<file path="config.mk">
export PLATFORM = asap7
export DESIGN_NAME = bcd_serial_sub
export DESIGN_NICKNAME = d
export VERILOG_FILES = /design/src/rtl/bcd_pkg.sv /design/src/rtl/bcd_digit_sub.sv /design/src/rtl/bcd_serial_sub.sv
export SDC_FILE = /design/constraint.sdc
export NUM_CORES = 1
export LEC_CHECK = 0
export BUFFER_PORTS_ARGS = -buffer_cell BUFx2_ASAP7_75t_R
export CAP_MARGIN = 20
export CELL_PAD_IN_SITES_DETAIL_PLACEMENT = 1
export CELL_PAD_IN_SITES_GLOBAL_PLACEMENT = 1
export CORE_MARGIN = 1.2
export CORE_UTILIZATION = 35
export CORNER = WC
export CTS_CLUSTER_DIAMETER = 30
export DETAILED_ROUTE_END_ITERATION = 12
export GPL_TIMING_DRIVEN = 0
export HOLD_SLACK_MARGIN = 10.0
export PLACE_DENSITY_LB_ADDON = 0.1
export SETUP_SLACK_MARGIN = 10.0
export SLEW_MARGIN = 25
export SYNTH_ARGS = -nofsm -noshare
export SYNTH_HDL_FRONTEND = slang
export SYNTH_SLANG_ARGS = --single-unit
</file>
<file path="constraint.sdc">
# times in ps, capacitances in fF
create_clock -name clk -period 1220 [get_ports clk]
set_clock_uncertainty 15 [all_clocks]
set_input_delay 183 -clock clk [delete_from_list [all_inputs] [get_ports clk]]
set_output_delay 183 -clock clk [all_outputs]
set_load 10 [all_outputs]
</file>
<file path="src/rtl/bcd_pkg.sv">
// Shared BCD arithmetic types: digit width, digit limit, serial-subtractor state encoding.
// Latency: none (types and a pure function only).
// Backpressure: not applicable.
package bcd_pkg;

    localparam int          BCD_W   = 4;
    localparam logic [3:0]  BCD_MAX = 4'd9;

    typedef enum logic [1:0] {
        IDLE = 2'd0,
        SUB  = 2'd1,
        FIX  = 2'd2,
        DONE = 2'd3
    } state_t;

    // A nibble is a legal decimal digit only when it is 0..9.
    function automatic logic bcd_valid(input logic [BCD_W-1:0] d);
        return (d <= BCD_MAX);
    endfunction

endpackage

</file>
<file path="src/rtl/bcd_digit_sub.sv">
// Single-digit BCD subtract with borrow: d = x - y - bin, corrected back into 0..9.
// Latency: combinational.
// Backpressure: none; pure function of its inputs.
module bcd_digit_sub
    import bcd_pkg::*;
(
    input  logic [BCD_W-1:0] x,
    input  logic [BCD_W-1:0] y,
    input  logic             bin,
    output logic [BCD_W-1:0] d,
    output logic             bout
);

    logic [BCD_W:0] t;

    // 5-bit signed difference; a negative result wraps into range by adding ten.
    always_comb begin
        t    = {1'b0, x} - {1'b0, y} - {{BCD_W{1'b0}}, bin};
        bout = t[BCD_W];
        d    = t[BCD_W] ? (t[BCD_W-1:0] + 4'd10) : t[BCD_W-1:0];
    end

endmodule

</file>
<file path="src/rtl/bcd_serial_sub.sv">
// Serial |a-b| on packed BCD, one digit per clock LSD first, with a ten's-complement fix pass when a<b.
// Latency: done at cycle 1 (bad digit), DIGITS+1 (a>=b) or 2*DIGITS+1 (a<b) after the start cycle.
// Backpressure: start is only honoured in IDLE; requests while busy or done are dropped.
module bcd_serial_sub
    import bcd_pkg::*;
#(
    parameter int DIGITS = 4
) (
    input  logic                    clk,
    input  logic                    rst_n,
    input  logic                    start,
    input  logic [BCD_W*DIGITS-1:0] a,
    input  logic [BCD_W*DIGITS-1:0] b,
    output logic                    busy,
    output logic                    done,
    output logic [BCD_W*DIGITS-1:0] diff,
    output logic                    neg,
    output logic                    err
);

    localparam int             W    = BCD_W * DIGITS;
    localparam int             IW   = (DIGITS > 1) ? $clog2(DIGITS) : 1;
    localparam logic [IW-1:0]  LAST = IW'(DIGITS - 1);

    state_t         state_q, state_d;
    logic [IW-1:0]  idx_q, idx_d;
    logic           borrow_q, borrow_d;
    logic [W-1:0]   a_q, a_d;
    logic [W-1:0]   b_q, b_d;
    logic [W-1:0]   diff_q, diff_d;
    logic           neg_q, neg_d;
    logic           err_q, err_d;
    logic           busy_q, busy_d;
    logic           done_q, done_d;

    logic [BCD_W-1:0] a_sel, b_sel, diff_sel;
    logic [BCD_W-1:0] op_x, op_y, dig_d;
    logic             dig_bout;
    logic             in_valid;

    // Pick the current digit of each latched operand and of the partial result.
    always_comb begin
        a_sel    = '0;
        b_sel    = '0;
        diff_sel = '0;
        for (int k = 0; k < DIGITS; k++) begin
            if (idx_q == IW'(k)) begin
                a_sel    = a_q[k*BCD_W +: BCD_W];
                b_sel    = b_q[k*BCD_W +: BCD_W];
                diff_sel = diff_q[k*BCD_W +: BCD_W];
            end
        end
    end

    // SUB feeds a_i - b_i; FIX negates the stored digit as 0 - diff_i.
    always_comb begin
        op_x = (state_q == FIX) ? '0 : a_sel;
        op_y = (state_q == FIX) ? diff_sel : b_sel;
    end

    bcd_digit_sub u_digit (
        .x    (op_x),
        .y    (op_y),
        .bin  (borrow_q),
        .d    (dig_d),
        .bout (dig_bout)
    );

    // Operands are screened on the live inputs so a bad request never enters SUB.
    always_comb begin
        in_valid = 1'b1;
        for (int k = 0; k < DIGITS; k++) begin
            if (!bcd_valid(a[k*BCD_W +: BCD_W]) || !bcd_valid(b[k*BCD_W +: BCD_W])) begin
                in_valid = 1'b0;
            end
        end
    end

    // Next-state and datapath updates for the IDLE/SUB/FIX/DONE sequence.
    always_comb begin
        state_d  = state_q;
        idx_d    = idx_q;
        borrow_d = borrow_q;
        a_d      = a_q;
        b_d      = b_q;
        diff_d   = diff_q;
        neg_d    = neg_q;
        err_d    = err_q;

        case (state_q)
            IDLE: begin
                if (start) begin
                    a_d      = a;
                    b_d      = b;
                    diff_d   = '0;
                    neg_d    = 1'b0;
                    err_d    = 1'b0;
                    borrow_d = 1'b0;
                    idx_d    = '0;
                    if (!in_valid) begin
                        err_d   = 1'b1;
                        state_d = DONE;
                    end else begin
                        state_d = SUB;
                    end
                end
            end
            SUB, FIX: begin
                for (int k = 0; k < DIGITS; k++) begin
                    if (idx_q == IW'(k)) begin
                        diff_d[k*BCD_W +: BCD_W] = dig_d;
                    end
                end
                borrow_d = dig_bout;
                if (idx_q == LAST) begin
                    idx_d    = '0;
                    borrow_d = 1'b0;
                    if (state_q == SUB && dig_bout) begin
                        // Result went below zero: it now holds 10^DIGITS + a - b, so negate it.
                        neg_d   = 1'b1;
                        state_d = FIX;
                    end else begin
                        state_d = DONE;
                    end
                end else begin
                    idx_d = idx_q + IW'(1);
                end
            end
            DONE: begin
                state_d = IDLE;
            end
            default: begin
                state_d = IDLE;
            end
        endcase

        busy_d = (state_d == SUB) || (state_d == FIX);
        done_d = (state_d == DONE);
    end

    // State and registered outputs; reset aborts any operation in flight.
    always_ff @(posedge clk or negedge rst_n) begin
        if (!rst_n) begin
            state_q  <= IDLE;
            idx_q    <= '0;
            borrow_q <= 1'b0;
            a_q      <= '0;
            b_q      <= '0;
            diff_q   <= '0;
            neg_q    <= 1'b0;
            err_q    <= 1'b0;
            busy_q   <= 1'b0;
            done_q   <= 1'b0;
        end else begin
            state_q  <= state_d;
            idx_q    <= idx_d;
            borrow_q <= borrow_d;
            a_q      <= a_d;
            b_q      <= b_d;
            diff_q   <= diff_d;
            neg_q    <= neg_d;
            err_q    <= err_d;
            busy_q   <= busy_d;
            done_q   <= done_d;
        end
    end

    assign busy = busy_q;
    assign done = done_q;
    assign diff = diff_q;
    assign neg  = neg_q;
    assign err  = err_q;

endmodule

</file>
<file path="asap7_excerpts/config.mk">
# Excerpt of asap7/config.mk
# A value set with ?= is a default, which the design's own settings replace.
export DONT_USE_CELLS          = *x1p*_ASAP7* *xp*_ASAP7*
export DONT_USE_CELLS          += SDF* ICG*
export PLACE_DENSITY ?= 0.60
export MIN_ROUTING_LAYER       ?= M2
export MIN_CLK_ROUTING_LAYER   ?= M4
export MAX_ROUTING_LAYER       ?= M7
</file>
<file path="asap7_excerpts/tech.lef">
# Excerpt of asap7/lef/asap7_tech_1x_201209.lef
LAYER M1
  TYPE ROUTING ;
  DIRECTION VERTICAL ;
  PITCH 0.036 ;
  WIDTH 0.018 ;
END M1
LAYER M2
  TYPE ROUTING ;
  DIRECTION HORIZONTAL ;
  WIDTH 0.018 ;
  PITCH 0.045 0.036 ;
END M2
LAYER M3
  TYPE ROUTING ;
  DIRECTION VERTICAL ;
  PITCH 0.036 ;
  WIDTH 0.018 ;
END M3
LAYER M4
  TYPE ROUTING ;
  DIRECTION HORIZONTAL ;
  PITCH 0.048 ;
  WIDTH 0.024 ;
END M4
LAYER M5
  TYPE ROUTING ;
  DIRECTION VERTICAL ;
  PITCH 0.048 ;
  WIDTH 0.024 ;
END M5
LAYER M6
  TYPE ROUTING ;
  DIRECTION HORIZONTAL ;
  PITCH 0.064 ;
  WIDTH 0.032 ;
END M6
LAYER M7
  TYPE ROUTING ;
  DIRECTION VERTICAL ;
  PITCH 0.064 ;
  WIDTH 0.032 ;
  TYPE ROUTING ;
  DIRECTION VERTICAL ;
END M7
# Excerpt of asap7/lef/asap7sc7p5t_28_R_1x_220121a.lef
SITE asap7sc7p5t
  CLASS CORE ;
  SIZE 0.054 BY 0.270 ;
END asap7sc7p5t
</file>
<file path="asap7_excerpts/setRC.tcl">
# Excerpt of asap7/setRC.tcl
# kohm/um and fF/um, for estimates until the routed wires are extracted.
set_layer_rc -layer M2 -resistance 4.62311E-02 -capacitance 1.84542E-01
set_layer_rc -layer M3 -resistance 3.63251E-02 -capacitance 1.53955E-01
set_layer_rc -layer M4 -resistance 2.03083E-02 -capacitance 1.89434E-01
set_layer_rc -layer M5 -resistance 1.93005E-02 -capacitance 1.71593E-01
set_layer_rc -layer M6 -resistance 1.18619E-02 -capacitance 1.76146E-01
set_layer_rc -layer M7 -resistance 1.25311E-02 -capacitance 1.47030E-01
set_wire_rc -signal -resistance 3.23151E-02 -capacitance 1.73323E-01
set_wire_rc -clock -resistance 5.13971E-02 -capacitance 1.44549E-01
</file>
<file path="asap7_excerpts/cells.lib">
/* An excerpt, not the whole library; the values are those that the flow read. It holds, for a
   selection of cell families, the type with the most instances after synthesis of the first run. It
   also covers part of the worst setup path after synthesis of the first run. Some of that path's
   arcs have their delay table, with only the index points near the path's slews and loads. Where
   several tables fit an arc's edges, the slowest sets its delay; tables that set no delay on this
   path are left out. Units and nominal conditions, the same in each file, are given once.
   Everything else is left out. */
/* asap7/lib/NLDM/asap7sc7p5t_AO_RVT_SS_nldm_211120.lib.gz */
library (asap7sc7p5t_AO_RVT_SS_nldm_211120) {
  delay_model : table_lookup;
  capacitive_load_unit (1,ff);
  leakage_power_unit : "1pW";
  time_unit : "1ps";
  voltage_unit : "1V";
  input_threshold_pct_fall : 50;
  input_threshold_pct_rise : 50;
  nom_temperature : 100;
  nom_voltage : 0.63;
  output_threshold_pct_fall : 50;
  output_threshold_pct_rise : 50;
  slew_lower_threshold_pct_fall : 10;
  slew_lower_threshold_pct_rise : 10;
  slew_upper_threshold_pct_fall : 90;
  slew_upper_threshold_pct_rise : 90;
  operating_conditions (PVT_0P63V_100C) {
    process : 1;
    temperature : 100;
    voltage : 0.63;
  }
  lu_table_template (delay_template_7x7_x1) {
    variable_1 : input_net_transition;
    variable_2 : total_output_net_capacitance;
  }
  cell (AO21x1_ASAP7_75t_R) {
    area : 0.08748;
    leakage_power () {
      value : 1595.57;
    }
    pin (Y) {
      direction : output;
      function : "(A1 * A2) + (B)";
      max_capacitance : 46.08;
    }
    pin (A1) {
      direction : input;
      capacitance : 0.514506;
    }
    pin (A2) {
      direction : input;
      capacitance : 0.528252;
    }
    pin (B) {
      direction : input;
      capacitance : 0.529141;
    }
  }
  cell (AO221x1_ASAP7_75t_R) {
    area : 0.1458;
    pin (Y) {
      direction : output;
      function : "(A1 * A2) + (B1 * B2) + (C)";
      max_capacitance : 46.08;
      timing () {
        related_pin : "B1";
        timing_sense : positive_unate;
        timing_type : combinational;
        when : "(A1 * !A2 * B2 * !C)";
        cell_fall (delay_template_7x7_x1) {
          index_1 ("10, 20");
          index_2 ("0.72, 1.44, 2.88");
          values ( \
            "42.4893, 47.9806, 56.9991", \
            "44.7449, 50.2475, 59.2692" \
          );
        }
      }
    }
    pin (A1) {
      direction : input;
      capacitance : 0.437155;
    }
    pin (A2) {
      direction : input;
      capacitance : 0.404668;
    }
    pin (B1) {
      direction : input;
      capacitance : 0.483656;
    }
    pin (B2) {
      direction : input;
      capacitance : 0.451061;
    }
    pin (C) {
      direction : input;
      capacitance : 0.447895;
    }
  }
}
/* asap7/lib/NLDM/asap7sc7p5t_INVBUF_RVT_SS_nldm_220122.lib.gz */
library (asap7sc7p5t_INVBUF_RVT_SS_nldm_211120) {
  lu_table_template (delay_template_7x7_x1) {
    variable_1 : input_net_transition;
    variable_2 : total_output_net_capacitance;
  }
  cell (BUFx3_ASAP7_75t_R) {
    area : 0.08748;
    pin (Y) {
      direction : output;
      function : "A";
      max_capacitance : 92.16;
      timing () {
        related_pin : "A";
        timing_sense : positive_unate;
        timing_type : combinational;
        cell_fall (delay_template_7x7_x1) {
          index_1 ("20, 40, 80");
          index_2 ("2.88, 5.76, 11.52");
          values ( \
            "33.4763, 39.1304, 49.1311", \
            "40.4033, 46.0787, 56.0753", \
            "51.3206, 57.2445, 67.4644" \
          );
        }
      }
    }
    pin (A) {
      direction : input;
      capacitance : 0.587707;
    }
  }
}
/* asap7/lib/NLDM/asap7sc7p5t_OA_RVT_SS_nldm_211120.lib.gz */
library (asap7sc7p5t_OA_RVT_SS_nldm_211120) {
  lu_table_template (delay_template_7x7_x1) {
    variable_1 : input_net_transition;
    variable_2 : total_output_net_capacitance;
  }
  cell (OA22x2_ASAP7_75t_R) {
    area : 0.1458;
    pin (Y) {
      direction : output;
      function : "(A1 * B1) + (A1 * B2) + (A2 * B1) + (A2 * B2)";
      max_capacitance : 92.16;
      timing () {
        related_pin : "A2";
        timing_sense : positive_unate;
        timing_type : combinational;
        when : "(!A1 * B1 * !B2)";
        cell_fall (delay_template_7x7_x1) {
          index_1 ("10, 20, 40");
          index_2 ("1.44, 2.88");
          values ( \
            "38.9607, 44.5254", \
            "41.7035, 47.257", \
            "47.965, 53.4953" \
          );
        }
      }
    }
    pin (A1) {
      direction : input;
      capacitance : 0.505509;
    }
    pin (A2) {
      direction : input;
      capacitance : 0.543659;
    }
    pin (B1) {
      direction : input;
      capacitance : 0.46075;
    }
    pin (B2) {
      direction : input;
      capacitance : 0.51334;
    }
  }
}
/* asap7/lib/NLDM/asap7sc7p5t_SEQ_RVT_SS_nldm_220123.lib */
library (asap7sc7p5t_SEQ_RVT_SS_nldm_220123) {
  cell (DFFASRHQNx1_ASAP7_75t_R) {
    area : 0.37908;
    leakage_power () {
      value : 4004.39;
    }
    pin (QN) {
      direction : output;
      function : "IQN";
      max_capacitance : 46.08;
    }
    pin (CLK) {
      direction : input;
      capacitance : 0.433982;
    }
    pin (D) {
      direction : input;
      capacitance : 0.527811;
    }
    pin (RESETN) {
      direction : input;
      capacitance : 0.704025;
    }
    pin (SETN) {
      direction : input;
      capacitance : 1.02641;
    }
    ff (IQN,IQNN) {
      clear : "!SETN";
      clocked_on : "CLK";
      next_state : "!D";
      preset : "!RESETN";
    }
  }
}
/* asap7/lib/NLDM/asap7sc7p5t_SIMPLE_RVT_SS_nldm_211120.lib.gz */
library (asap7sc7p5t_SIMPLE_RVT_SS_nldm_211120) {
  lu_table_template (delay_template_7x7_x1) {
    variable_1 : input_net_transition;
    variable_2 : total_output_net_capacitance;
  }
  cell (AND2x2_ASAP7_75t_R) {
    area : 0.08748;
    pin (Y) {
      direction : output;
      function : "(A * B)";
      max_capacitance : 92.16;
      timing () {
        related_pin : "A";
        timing_sense : positive_unate;
        timing_type : combinational;
        cell_fall (delay_template_7x7_x1) {
          index_1 ("20, 40");
          index_2 ("1.44, 2.88");
          values ( \
            "34.9035, 39.6551", \
            "42.3114, 47.0452" \
          );
        }
      }
    }
    pin (A) {
      direction : input;
      capacitance : 0.447496;
    }
    pin (B) {
      direction : input;
      capacitance : 0.490388;
    }
  }
  cell (NOR2x1_ASAP7_75t_R) {
    area : 0.08748;
    leakage_power () {
      value : 1352.53;
    }
    pin (Y) {
      direction : output;
      function : "(!A * !B)";
      max_capacitance : 46.08;
      timing () {
        related_pin : "A";
        timing_sense : negative_unate;
        timing_type : combinational;
        cell_rise (delay_template_7x7_x1) {
          index_1 ("10, 20, 40");
          index_2 ("0.72, 1.44, 2.88");
          values ( \
            "15.5768, 20.2614, 29.4979", \
            "18.4022, 23.1218, 32.4145", \
            "22.2957, 27.9085, 37.6717" \
          );
        }
      }
    }
    pin (A) {
      direction : input;
      capacitance : 0.940205;
    }
    pin (B) {
      direction : input;
      capacitance : 0.955654;
    }
  }
}
</file>
The excerpt's cells in the synthesized netlist of the first run --
Instances and area:
- DFFASRHQNx1 | count 57, area 21.608 sq um
- AO21x1 | count 53, area 4.636 sq um
- NOR2x1 | count 33, area 2.887 sq um
- AND2x2 | count 16, area 1.400 sq um
- OA22x2 | count 5, area 0.729 sq um
- AO221x1 | count 3, area 0.437 sq um
- BUFx3 | count 1, area 0.087 sq um
- other types (25) | count 156, area 14.609 sq um
- all cells | count 324, area 46.394 sq um

Cell delays on the worst setup path before layout of the first run --
Ideal clock, no wire load.
Start of the path: path type register to register, launch clock arrival 0.0 ps
Arcs:
- DFFASRHQNx1 | pins CLK to QN, edge in and out rise to fall, input slew 0.0 ps, load 3.98 fF, arc delay 109.9 ps
- BUFx3 | pins A to Y, edge in and out fall to fall, input slew 70.4 ps, load 5.80 fF, arc delay 54.6 ps
- BUFx2 | pins A to Y, edge in and out fall to fall, input slew 28.4 ps, load 5.29 fF, arc delay 47.2 ps
- AND2x2 | pins A to Y, edge in and out fall to fall, input slew 33.4 ps, load 0.53 fF, arc delay 36.9 ps
- AO21x1 | pins B to Y, edge in and out fall to fall, input slew 11.6 ps, load 0.54 fF, arc delay 31.8 ps
- OA22x2 | pins A2 to Y, edge in and out fall to fall, input slew 14.3 ps, load 0.36 fF, arc delay 36.0 ps
- OA211x2 | pins B to Y, edge in and out fall to fall, input slew 13.8 ps, load 0.94 fF, arc delay 53.4 ps
- NOR2x1 | pins A to Y, edge in and out fall to rise, input slew 21.9 ps, load 1.84 fF, arc delay 26.2 ps
- FAx1 | pins B to CON, edge in and out rise to fall, input slew 34.6 ps, load 0.58 fF, arc delay 30.7 ps
- INVx1 | pins A to Y, edge in and out fall to rise, input slew 33.9 ps, load 1.84 fF, arc delay 27.5 ps
- FAx1 | pins B to CON, edge in and out rise to fall, input slew 34.7 ps, load 1.46 fF, arc delay 38.9 ps
- XNOR2x2 | pins A to Y, edge in and out fall to rise, input slew 48.4 ps, load 0.86 fF, arc delay 51.2 ps
- XNOR2x2 | pins B to Y, edge in and out rise to fall, input slew 17.3 ps, load 1.38 fF, arc delay 54.9 ps
- AO221x1 | pins B1 to Y, edge in and out fall to fall, input slew 18.6 ps, load 1.39 fF, arc delay 49.6 ps
- XNOR2x1 | pins A to Y, edge in and out fall to fall, input slew 26.3 ps, load 3.59 fF, arc delay 46.1 ps
- OAI22x1 | pins B1 to Y, edge in and out fall to rise, input slew 43.2 ps, load 0.53 fF, arc delay 25.0 ps
End of the path: arrival time 719.8 ps, required time 1164.0 ps, setup slack 444.2 ps

==> metrics.txt, run 1 <==
status complete, no violations; max-cap violations 0; DP Wirelength 856 um; Total GRT Usage 0.0722; Initial Utilization 0.357; hold depth 1; max incr delay on CP 132 ps; pins over their slew limit 0; Worst Hold Launch neg; worst r2r src idx_q[0]; Clock Tree Buf Depth 2; WL final 1100 um; critical path, cell by cell BUFx3 > BUFx2 > AND2x2 > AO21x1 > OA22x2 > OA211x2 > NOR2x1 > FAx1 > INVx1 > FAx1 > XNOR2x2 > XNOR2x2 > AO221x1 > XNOR2x1 > OAI22x1; Slew headroom 0.652; critical path's slowest cell DFFASRHQNx1; clock slew at reported path FFs 30 ps; final setup TNS 0 ps; ANT cells 0; flop2flop setup slack 388 ps; Place WS 388 ps; Bufs and invs on worst path 3; Fmax achieved 1200 MHz; PortBufs 54; PostCTS Resize Cnt 0; Final Hold Fails 0; Finished Layout Cells 536; TritonCTS sink count 57; chip height 13.9 um; H-tree depth 3; Tcrit/Tclk final 0.682; FF+latch count, synth 57; critical path endpoint category register; worst setup margin 388 ps; DRC 0; share of layout cells above drive strength 1 0.365; M4 GRT Util 0.0204; Syn Area/Cell 0.143 um2; Initial DRC Count 65; worst r2r dst diff[3]; Std-Cell Rows 42; most frequent cells in the layout BUFx2, DFFASRHQNx1, TIEHIx1; core area roughly 130 um2; die area about 190 um2; WS Path Type register to register; first-pass GRT wire length ~1700 um; Setup Buffers After CTS 0; Setup crit start kind register; yosys warns 1; Levels on crit path 15; pin count of the biggest net entering global routing 30; CTS root buf BUFx4; hold buffer count at cts 0; die width approximately 14 um; M2 Resource Use GR 0.160; DR vias 3,338; post-DR wirelength/cell 2.05 um; vias in the first global route 3,353; Final Util 0.446; nets 484; worst endpoint required time 1259 ps; Worst Hold End neg; Post-Synthesis Cell Area 46.4 um2; Area growth, synth to finish 24.9%; CTS tree built; Post-Syn Instances 324; DP Cell Count 520; Overflow after GRT 0; Num CTS Buffers 9; Pre-antenna DRT Iters 4; GRT busiest layer M2; reg2reg path depth 15; CP top delay family compound AO/OA/AOI/OAI gates; GR Util M3 0.146; final setup vio count 0; worst skew pair latency 89 ps; RSZ-0062 raised after global routing no; most common cell after layout, fill and taps aside BUFx2; final RePlAce weighted congestion roughly 0.53; minimum clock period approximately 830 ps; post-synthesis sequential area ratio 0.466; Vias per Instance 6.23; worst-path fanout max 10; worst min-delay path category register to register; Tightest Pin Transition 111 ps; antenna viol nets, final 0; io pins 55; CP Data Arrival Time around 870 ps; Yosys cell types 32
-- stage by stage --
stage / hold WS, ps / area, um2
finish: 67.7 / 57.9
global route: 71.3 / 57.9
detailed placement: 68.2 / 55.9
CTS: 68.0 / 57.9
floorplan: 64.6 / 48.8
global placement: 68.1 / 55.2
-- final cells by class --
| cell class | instances | area [um2] |
|---|---|---|
| buffer | 21 | 1.69 |
| inverter | 33 | 1.49 |
| sequential | 57 | 21.6 |
| clock buffer | 16 | 2.03 |
| multi-input combinational | 212 | 21.6 |
| timing repair buffer | 56 | 4.61 |
| fill | 863 | 71.9 |
| tap | 84 | 2.45 |
| tie | 57 | 2.49 |
-- synth_stat cells --
| cell | number | area [um2] |
|---|---|---|
| XOR2x2 | 2 | 0.321 |
| OR2x6 | 1 | 0.175 |
| OR4x1 | 2 | 0.204 |
| AOI21x1 | 1 | 0.117 |
| AO221x1 | 3 | 0.437 |
| XNOR2x1 | 1 | 0.175 |
| NOR2x1 | 33 | 2.89 |
| INVx2 | 1 | 0.0583 |
| TIEHIx1 | 1 | 0.0437 |
| AND3x1 | 11 | 0.962 |
| BUFx2 | 18 | 1.31 |
| BUFx3 | 1 | 0.0875 |
| AO32x1 | 2 | 0.233 |
| OA22x2 | 5 | 0.729 |
| OR3x1 | 6 | 0.525 |
| FAx1 | 2 | 0.408 |
| AND2x2 | 16 | 1.40 |
| OAI21x1 | 1 | 0.117 |
| DFFASRHQNx1 | 57 | 21.6 |
| NAND2x1 | 15 | 1.31 |
| AO21x2 | 1 | 0.102 |
| MAJx2 | 1 | 0.131 |
| AO21x1 | 53 | 4.64 |
| OA21x2 | 17 | 1.74 |
| OAI22x1 | 12 | 1.75 |
| INVx3 | 1 | 0.0729 |
| INVx1 | 31 | 1.36 |
| AO211x2 | 1 | 0.233 |
| XNOR2x2 | 4 | 0.642 |
| OR2x2 | 8 | 0.700 |
| OA211x2 | 14 | 1.63 |
| BUFx6f | 2 | 0.292 |
-- worst reg2reg max path: cells and delay by family (launching register included) --
| family | cells | stage delay, ps |
|---|---|---|
| flip-flops | 1 | 132 |
| buffers and inverters | 3 | 147 |
| AND/OR/NAND/NOR | 2 | 70 |
| AO/OA/AOI/OAI | 5 | 201 |
| adder cells (fa/ha/maj) | 2 | 74 |
| XOR/XNOR | 3 | 158 |
-- worst max path at each step --
stage                   from  endpoint
floorplan           idx_q[0]  diff[11]
global placement    idx_q[0]   diff[3]
detailed placement  idx_q[0]   diff[3]
CTS                 idx_q[0]   diff[3]
global route        idx_q[0]   diff[3]
finish              idx_q[0]   diff[3]
-- flip-flops by register name, summed over array words and instances (netlist names) --
name	flops
a_q	16
b_q	16
diff	16
idx_q	2
state_q	2
borrow_q	1
busy	1
done	1
err	1
neg	1
-- per-layer routing --
layer	wire, um	share of wire	vias up
M1	-	-	1278
M2	466	0.42	1907
M3	544	0.49	123
M4	59	0.054	30
M5	32	0.029	0
M6	0	0	0
M7	0	0	-
-- cell families (layout without fill, tap and decap cells) --
family,after synthesis,count (layout),synth area share
DFF,57,57,0.466
and+or+nand+nor,92,92,0.176
AOI/OAI and AO/OA,110,110,0.253
xor gates and xnor gates,7,7,0.0245
adders and majority gates,3,3,0.0116
buffers and inverters,54,126,0.0685
other,1,57,0.000943
Power of run 1 is not shown: default switching activity piles up to over one toggle a cycle in this logic, so the estimate is an artifact.
==> run 2: changes to the inputs <==
--- a/config.mk
+++ b/config.mk
@@ -5,6 +5,7 @@
 export SDC_FILE = /design/constraint.sdc
 export NUM_CORES = 1
 export LEC_CHECK = 0
+export ABC_AREA = 1
 export BUFFER_PORTS_ARGS = -buffer_cell BUFx2_ASAP7_75t_R
 export CAP_MARGIN = 20
 export CELL_PAD_IN_SITES_DETAIL_PLACEMENT = 1
==> constraint.sdc (replaced) <==
# times in ps, capacitances in fF
create_clock -name clk -period 697 [get_ports clk]
set_clock_uncertainty 15 [all_clocks]
set_input_delay 104.55 -clock clk [delete_from_list [all_inputs] [get_ports clk]]
set_output_delay 104.55 -clock clk [all_outputs]
set_load 10 [all_outputs]
==> run 2 against run 1 <==
Net effect:
- final area rose by 12%
- area after synthesis rose by 7.6%
- non-clock buffer count rose by 33
- hold slack got worse by 47 ps
- count of clock-buffer cells in the layout fell by 3
- critical path depth rose by 1
- synthesized cell count rose by 12%
==> metrics.txt, run 2 <==
status complete, no violations (unchanged); critical path endpoint category register (unchanged); clock slew at reported path FFs 32 ps (was 30 ps); antenna viol nets, final 0 (unchanged); Setup crit start kind register (unchanged); most common cell after layout, fill and taps aside BUFx2 (unchanged); post-DR wirelength/cell 1.93 um (was 2.05 um); Yosys top cell area share 0.433 (was 0.466); worst skew pair latency 91 ps (was 89 ps); Initial Utilization 0.362 (was 0.357); CTS tree built (unchanged); most common library cells after synthesis NOR2x1, DFFASRHQNx1, AO21x1 (was DFFASRHQNx1, AO21x1, NOR2x1); most frequent cells in the layout BUFx2, NOR2x1, DFFASRHQNx1, TIEHIx1, AO21x1 (was BUFx2, DFFASRHQNx1, TIEHIx1); M4 Wirelength 67 um (was 59 um); pin count of the biggest net entering global routing 30 (unchanged); first-pass GRT wire length 1900 um (was 1740 um); Slew headroom 0.558 (was 0.652); Tcrit/Tclk final 0.998 (was 0.682); worst-path fanout max 6 (was 10); DP Wirelength 909 um (was 856 um); vias in the first global route 3,763 (was 3,353); Std-Cell Rows 43 (was 42); share of layout cells above drive strength 1 0.310 (was 0.365); Post-Synthesis Cell Area 49.9 um2 (was 46.4 um2); worst endpoint required time 743 ps (was 1259 ps); WL M2 491 um (was 466 um); Pre-antenna DRT Iters 2 (was 4); CP Data Arrival Time 742 ps (was 870 ps); nets 558 (was 484); TritonCTS sink count 57 (unchanged); Finished Layout Cells 612 (was 536); H-tree depth 3 (unchanged); Vias per Instance 6.01 (was 6.23); ranking of synthesized cells by area DFFASRHQNx1, NOR2x1, AO21x1 (was DFFASRHQNx1, AO21x1, NOR2x1); reg2reg path depth 16 (was 15); PortBufs 54 (unchanged); worst r2r dst diff[14] (was diff[3]); M3 wire length 578 um (was 544 um); final setup vio count 0 (unchanged); FF+latch count, synth 57 (unchanged); WS Path Type register to register (unchanged); main flop type after synthesis DFFASRHQNx1 (unchanged); Synth area leader DFFASRHQNx1 (unchanged); pins over their slew limit 0 (unchanged); Total GRT Usage 0.0740 (was 0.0722); die width 14.3 um (was 13.9 um); core area 138 um2 (was 130 um2); DP Cell Count 562 (was 520); post-synthesis async set-or-reset flop share 1.00 (unchanged); Overflow after GRT 0 (unchanged); flop2flop setup slack 1 ps (was 388 ps); die area 206 um2 (was 194 um2); yosys warns 1 (unchanged); Final Hold Fails 0 (unchanged); Yosys cell types 36 (was 32); Tightest Pin Transition 142 ps (was 111 ps); Post-Syn Instances 364 (was 324); chip height 14.3 um (was 13.9 um); most frequent cell after synthesis NOR2x1 (was DFFASRHQNx1); max-cap violations 0 (unchanged); WL final 1180 um (was 1100 um); Num CTS Buffers 9 (unchanged); Syn Area/Cell 0.137 um2 (was 0.143 um2); Initial DRC Count 74 (was 65); final RePlAce weighted congestion 0.567 (was 0.533); DR vias 3,677 (was 3,338); Area growth, synth to finish 29.4% (was 24.9%); worst r2r src idx_q[0] (unchanged); Fmax achieved 1440 MHz (was 1200 MHz); Hold Worst Slack 20.6 ps (was 67.7 ps); ANT cells 0 (unchanged); CTS root buf BUFx4 (unchanged); post-synthesis sequential area ratio 0.433 (was 0.466); worst min-delay path category primary input to async pin (was register to register); DRC 0 (unchanged); minimum clock period 696 ps (was 832 ps); Clock Tree Buf Depth 2 (unchanged); RSZ-0062 raised after global routing yes (was no); io pins 55 (unchanged); final setup TNS 0 ps (unchanged)
## run 2: timing repair
item                                   4_1_cts  5_1_grt
hold buffers                                 1        0
gates resized for setup                     19        1
setup endpoints to repair                   15       15
pin swaps                                   12        8
endpoints found under the hold margin        5        0
setup buffers                               29        4
## run 2: per-stage QoR
step	instance area (um2)	util	setup WS, ps
detailed placement	59.5	0.431	-46.5
global route	64.6	0.468	-25.1
floorplan	52.4	-	14.5
CTS	64.3	0.466	-6.65
global placement	58.9	0.427	-39.5
finish	64.6	0.468	1.08
## run 2: how the worst max path moves through the flow
| stage | startpoint | end | slack (ps) |
|---|---|---|---|
| floorplan | idx_q[1] | diff[7] | 14 |
| global route | idx_q[0] | diff[14] | -25 |
| CTS | idx_q[0] | diff[11] | -7 |
| global placement | idx_q[0] | diff[9] | -40 |
| detailed placement | idx_q[0] | diff[5] | -47 |
| finish | idx_q[0] | diff[14] | 1 |
## run 2: cell families after synthesis
family,Yosys count,share of synthesized area
DFF,57,0.433
and+or+nand+nor,122,0.237
buffers and inverters,70,0.0856
xor gates and xnor gates,2,0.00643
other,1,0.000876
adders and majority gates,2,0.00818
AOI/OAI and AO/OA,110,0.229
## run 2: cell type report
class / count / area, um2
buffer: 20 / 2.06
clock buffer: 13 / 1.68
clock inverter: 3 / 0.233
fill: 961 / 73.3
inverter: 50 / 2.45
multi-input combinational: 236 / 24.2
sequential: 57 / 21.6
tap: 86 / 2.51
tie: 57 / 2.49
timing repair buffer: 90 / 7.41
## run 2: worst max-delay path: stages, from the launching register on
cell and delay [ps]:
DFFASRHQNx1 116, BUFx3 45, NOR2x2 27, BUFx6f 35, AOI22x1 14, OA211x2 58, NOR2x1 22, FAx1 32
INVx1 30, FAx1 29, INVx1 37, AOI21x1 24, OAI21x1 55, BUFx3 44, AO21x1 35, NAND2x2 24
AOI21x1 21
## run 2: routing by layer
metal	track usage	vias up	part of all wire
M4	0.0218	33	0.057
M7	0	-	0
M5	0.0304	0	0.037
M1	-	1433	-
M3	0.148	134	0.49
M2	0.162	2077	0.42
M6	0	0	0
Power of run 2 is left out for the same reason.
==> run 3: changes to the inputs <==
--- a/config.mk
+++ b/config.mk
@@ -5,7 +5,7 @@
 export SDC_FILE = /design/constraint.sdc
 export NUM_CORES = 1
 export LEC_CHECK = 0
-export ABC_AREA = 1
+export ABC_AREA = 0
 export BUFFER_PORTS_ARGS = -buffer_cell BUFx2_ASAP7_75t_R
 export CAP_MARGIN = 20
 export CELL_PAD_IN_SITES_DETAIL_PLACEMENT = 1
==> run 3 against run 2 <==
Net effect:
- the flow now finishes with violations (negative setup slack)
- flip-flop and latch count unchanged
- critical path depth decreased by 1
- first-iteration DRC count decreased by 14%
- register-to-register slack got worse by 43 ps
- die area decreased by 5.9%
- cell count decreased by 10%
- sequential share of layout area increased by 3.0 points
- maximum frequency decreased by 5.8%
- setup slack got worse by 43 ps
- critical endpoint is now diff[7]
- highest routed layer unchanged
==> metrics.txt, run 3 (synthesis gave the netlist of run 1 again) <==
status finished, violations left (was complete, no violations); failing checks negative setup slack; Total GRT Usage 0.0748 (was 0.0740); FILL cells 861 (was 961); antenna viol nets, final 0 (unchanged); most frequent cells in the layout BUFx2, DFFASRHQNx1, TIEHIx1 (was BUFx2, NOR2x1, DFFASRHQNx1, TIEHIx1, AO21x1); critical path endpoint category register (unchanged); post-DR wirelength/cell 2.06 um (was 1.93 um); Cell Area, Placed 56.1 um2 (was 59.5 um2); final RePlAce weighted congestion 0.582 (was 0.567); Clock Tree Buf Depth 2 (unchanged); RSZ-0062 raised after global routing yes (unchanged); vias in the first global route 3,422 (was 3,763); worst endpoint required time 738 ps (was 743 ps); Area growth, synth to finish 27.6% (was 29.4%); critical path's slowest cell DFFASRHQNx1 (unchanged); CP Data Arrival Time 780 ps (was 742 ps); Initial DRC Count 64 (was 74); final setup vio count 16 (was 0); WL final 1130 um (was 1180 um); share of layout cells above drive strength 1 0.392 (was 0.310); die area 194 um2 (was 206 um2); DP Cell Count 520 (was 562); Overflow after GRT 0 (unchanged); ANT cells 0 (unchanged); worst skew pair latency 90 ps (was 91 ps); nets 497 (was 558); DRC 0 (unchanged); first-pass GRT wire length 1800 um (was 1900 um); io pins 55 (unchanged); DR vias 3,423 (was 3,677); DP Wirelength 879 um (was 909 um); TritonCTS sink count 57 (unchanged); Fmax achieved 1350 MHz (was 1440 MHz); max-cap violations 0 (unchanged); clock slew at reported path FFs 29 ps (was 32 ps); CTS tree built (unchanged); Std-Cell Rows 42 (was 43); worst min-delay path category primary input to async pin (unchanged); CTS root buf BUFx4 (unchanged); Initial Utilization 0.357 (was 0.362); Finished Layout Cells 548 (was 612); max incr delay on CP 114 ps (was 116 ps); Pre-antenna DRT Iters 3 (was 2); design area 59.2 um2 (was 64.6 um2); Num CTS Buffers 9 (unchanged); pins over their slew limit 0 (unchanged); worst setup margin -42.1 ps (was 1.08 ps); Slew headroom 0.712 (was 0.558); Tcrit/Tclk final 1.06 (was 0.998); chip height 13.9 um (was 14.3 um); WS Path Type register to register (unchanged); PortBufs 54 (unchanged); Setup crit start kind register (unchanged); Levels on crit path 15 (was 16); core area 130 um2 (was 138 um2); Tightest Pin Transition 92.3 ps (was 142 ps); minimum clock period 739 ps (was 696 ps); most common cell after layout, fill and taps aside BUFx2 (unchanged); hold buffer count at cts 0 (was 1); Final Hold Fails 0 (unchanged); CP top delay family compound AO/OA/AOI/OAI gates (unchanged); die width 13.9 um (was 14.3 um); reg2reg path depth 15 (was 16); Vias per Instance 6.25 (was 6.01); Bufs and invs on worst path 3 (was 5); H-tree depth 3 (unchanged); worst-path fanout max 7 (was 6); pin count of the biggest net entering global routing 31 (was 30); critical path, cell by cell BUFx6f > BUFx12f > AND2x4 > AO21x1 > OA22x2 > OA211x2 > NOR2x2 > FAx1 > INVx1 > FAx1 > XNOR2x2 > XNOR2x2 > AO221x1 > XNOR2x1 > OAI22x1 (was BUFx3 > NOR2x2 > BUFx6f > AOI22x1 > OA211x2 > NOR2x1 > FAx1 > INVx1 > FAx1 > INVx1 > AOI21x1 > OAI21x1 > BUFx3 > AO21x1 > NAND2x2 > AOI21x1)
## run 3: changes by cell type in the layout (fill, tap and decap cells not counted), moves of 13 or more
| cell | change |
|---|---|
| AOI21x1 | -26 |
| NOR2x1 | -32 |
| OA211x2 | +13 |
| OAI21x1 | -18 |
## run 3: routing by layer
metal	vias to the layer above	share of wire	wire length, um	global-route usage
M1	1303	-	-	-
M2	1942	0.42	470	0.166
M3	141	0.48	547	0.149
M4	37	0.063	71	0.0245
M5	0	0.034	38	0.0274
M6	0	0	0	0
M7	-	0	0	0
## run 3: through the flow
stage	worst slack (ps)	hold WS, ps	TNS, ps	utilization
after floorplan	-45.8	61.3	-186	-
after global placement	-98.7	68.1	-1126	0.427
after detailed placement	-108	69.6	-1220	0.432
after CTS	-57.0	22.4	-655	0.450
after global routing	-55.3	17.9	-599	0.456
final	-42.1	23.5	-391	0.456
## run 3: path summary, 6_finish.rpt
kind,startpoint,end,slack (ps)
worst max register to register,idx_q[0],diff[7],-42
worst max-delay path,idx_q[0],diff[7],-42
max in group asynchronous,rst_n,b_q[15],574
worst min register to register,neg,neg,70
worst min-delay path,rst_n,diff[1],23
min in group clk,a[4],a_q[4],27
## run 3: layout make-up
cell class | instances | area (um2) | share of cell area
buffer | 20 | 1.92 | 0.0325
clock buffer | 13 | 1.44 | 0.0244
clock inverter | 2 | 0.146 | 0.00246
inverter | 33 | 1.50 | 0.0254
multi-input combinational | 212 | 21.9 | 0.370
sequential | 57 | 21.6 | 0.365
tap | 84 | 2.45 | 0.0414
tie | 57 | 2.49 | 0.0421
timing repair buffer | 70 | 5.73 | 0.0968
## run 3: repair_timing
item,4_1_cts,5_1_grt
pin swaps,9,10
hold endpoints to repair,0,0
setup buffers,8,6
setup endpoints to repair,17,17
gates resized for setup,5,5
Power of run 3 is left out for the same reason.
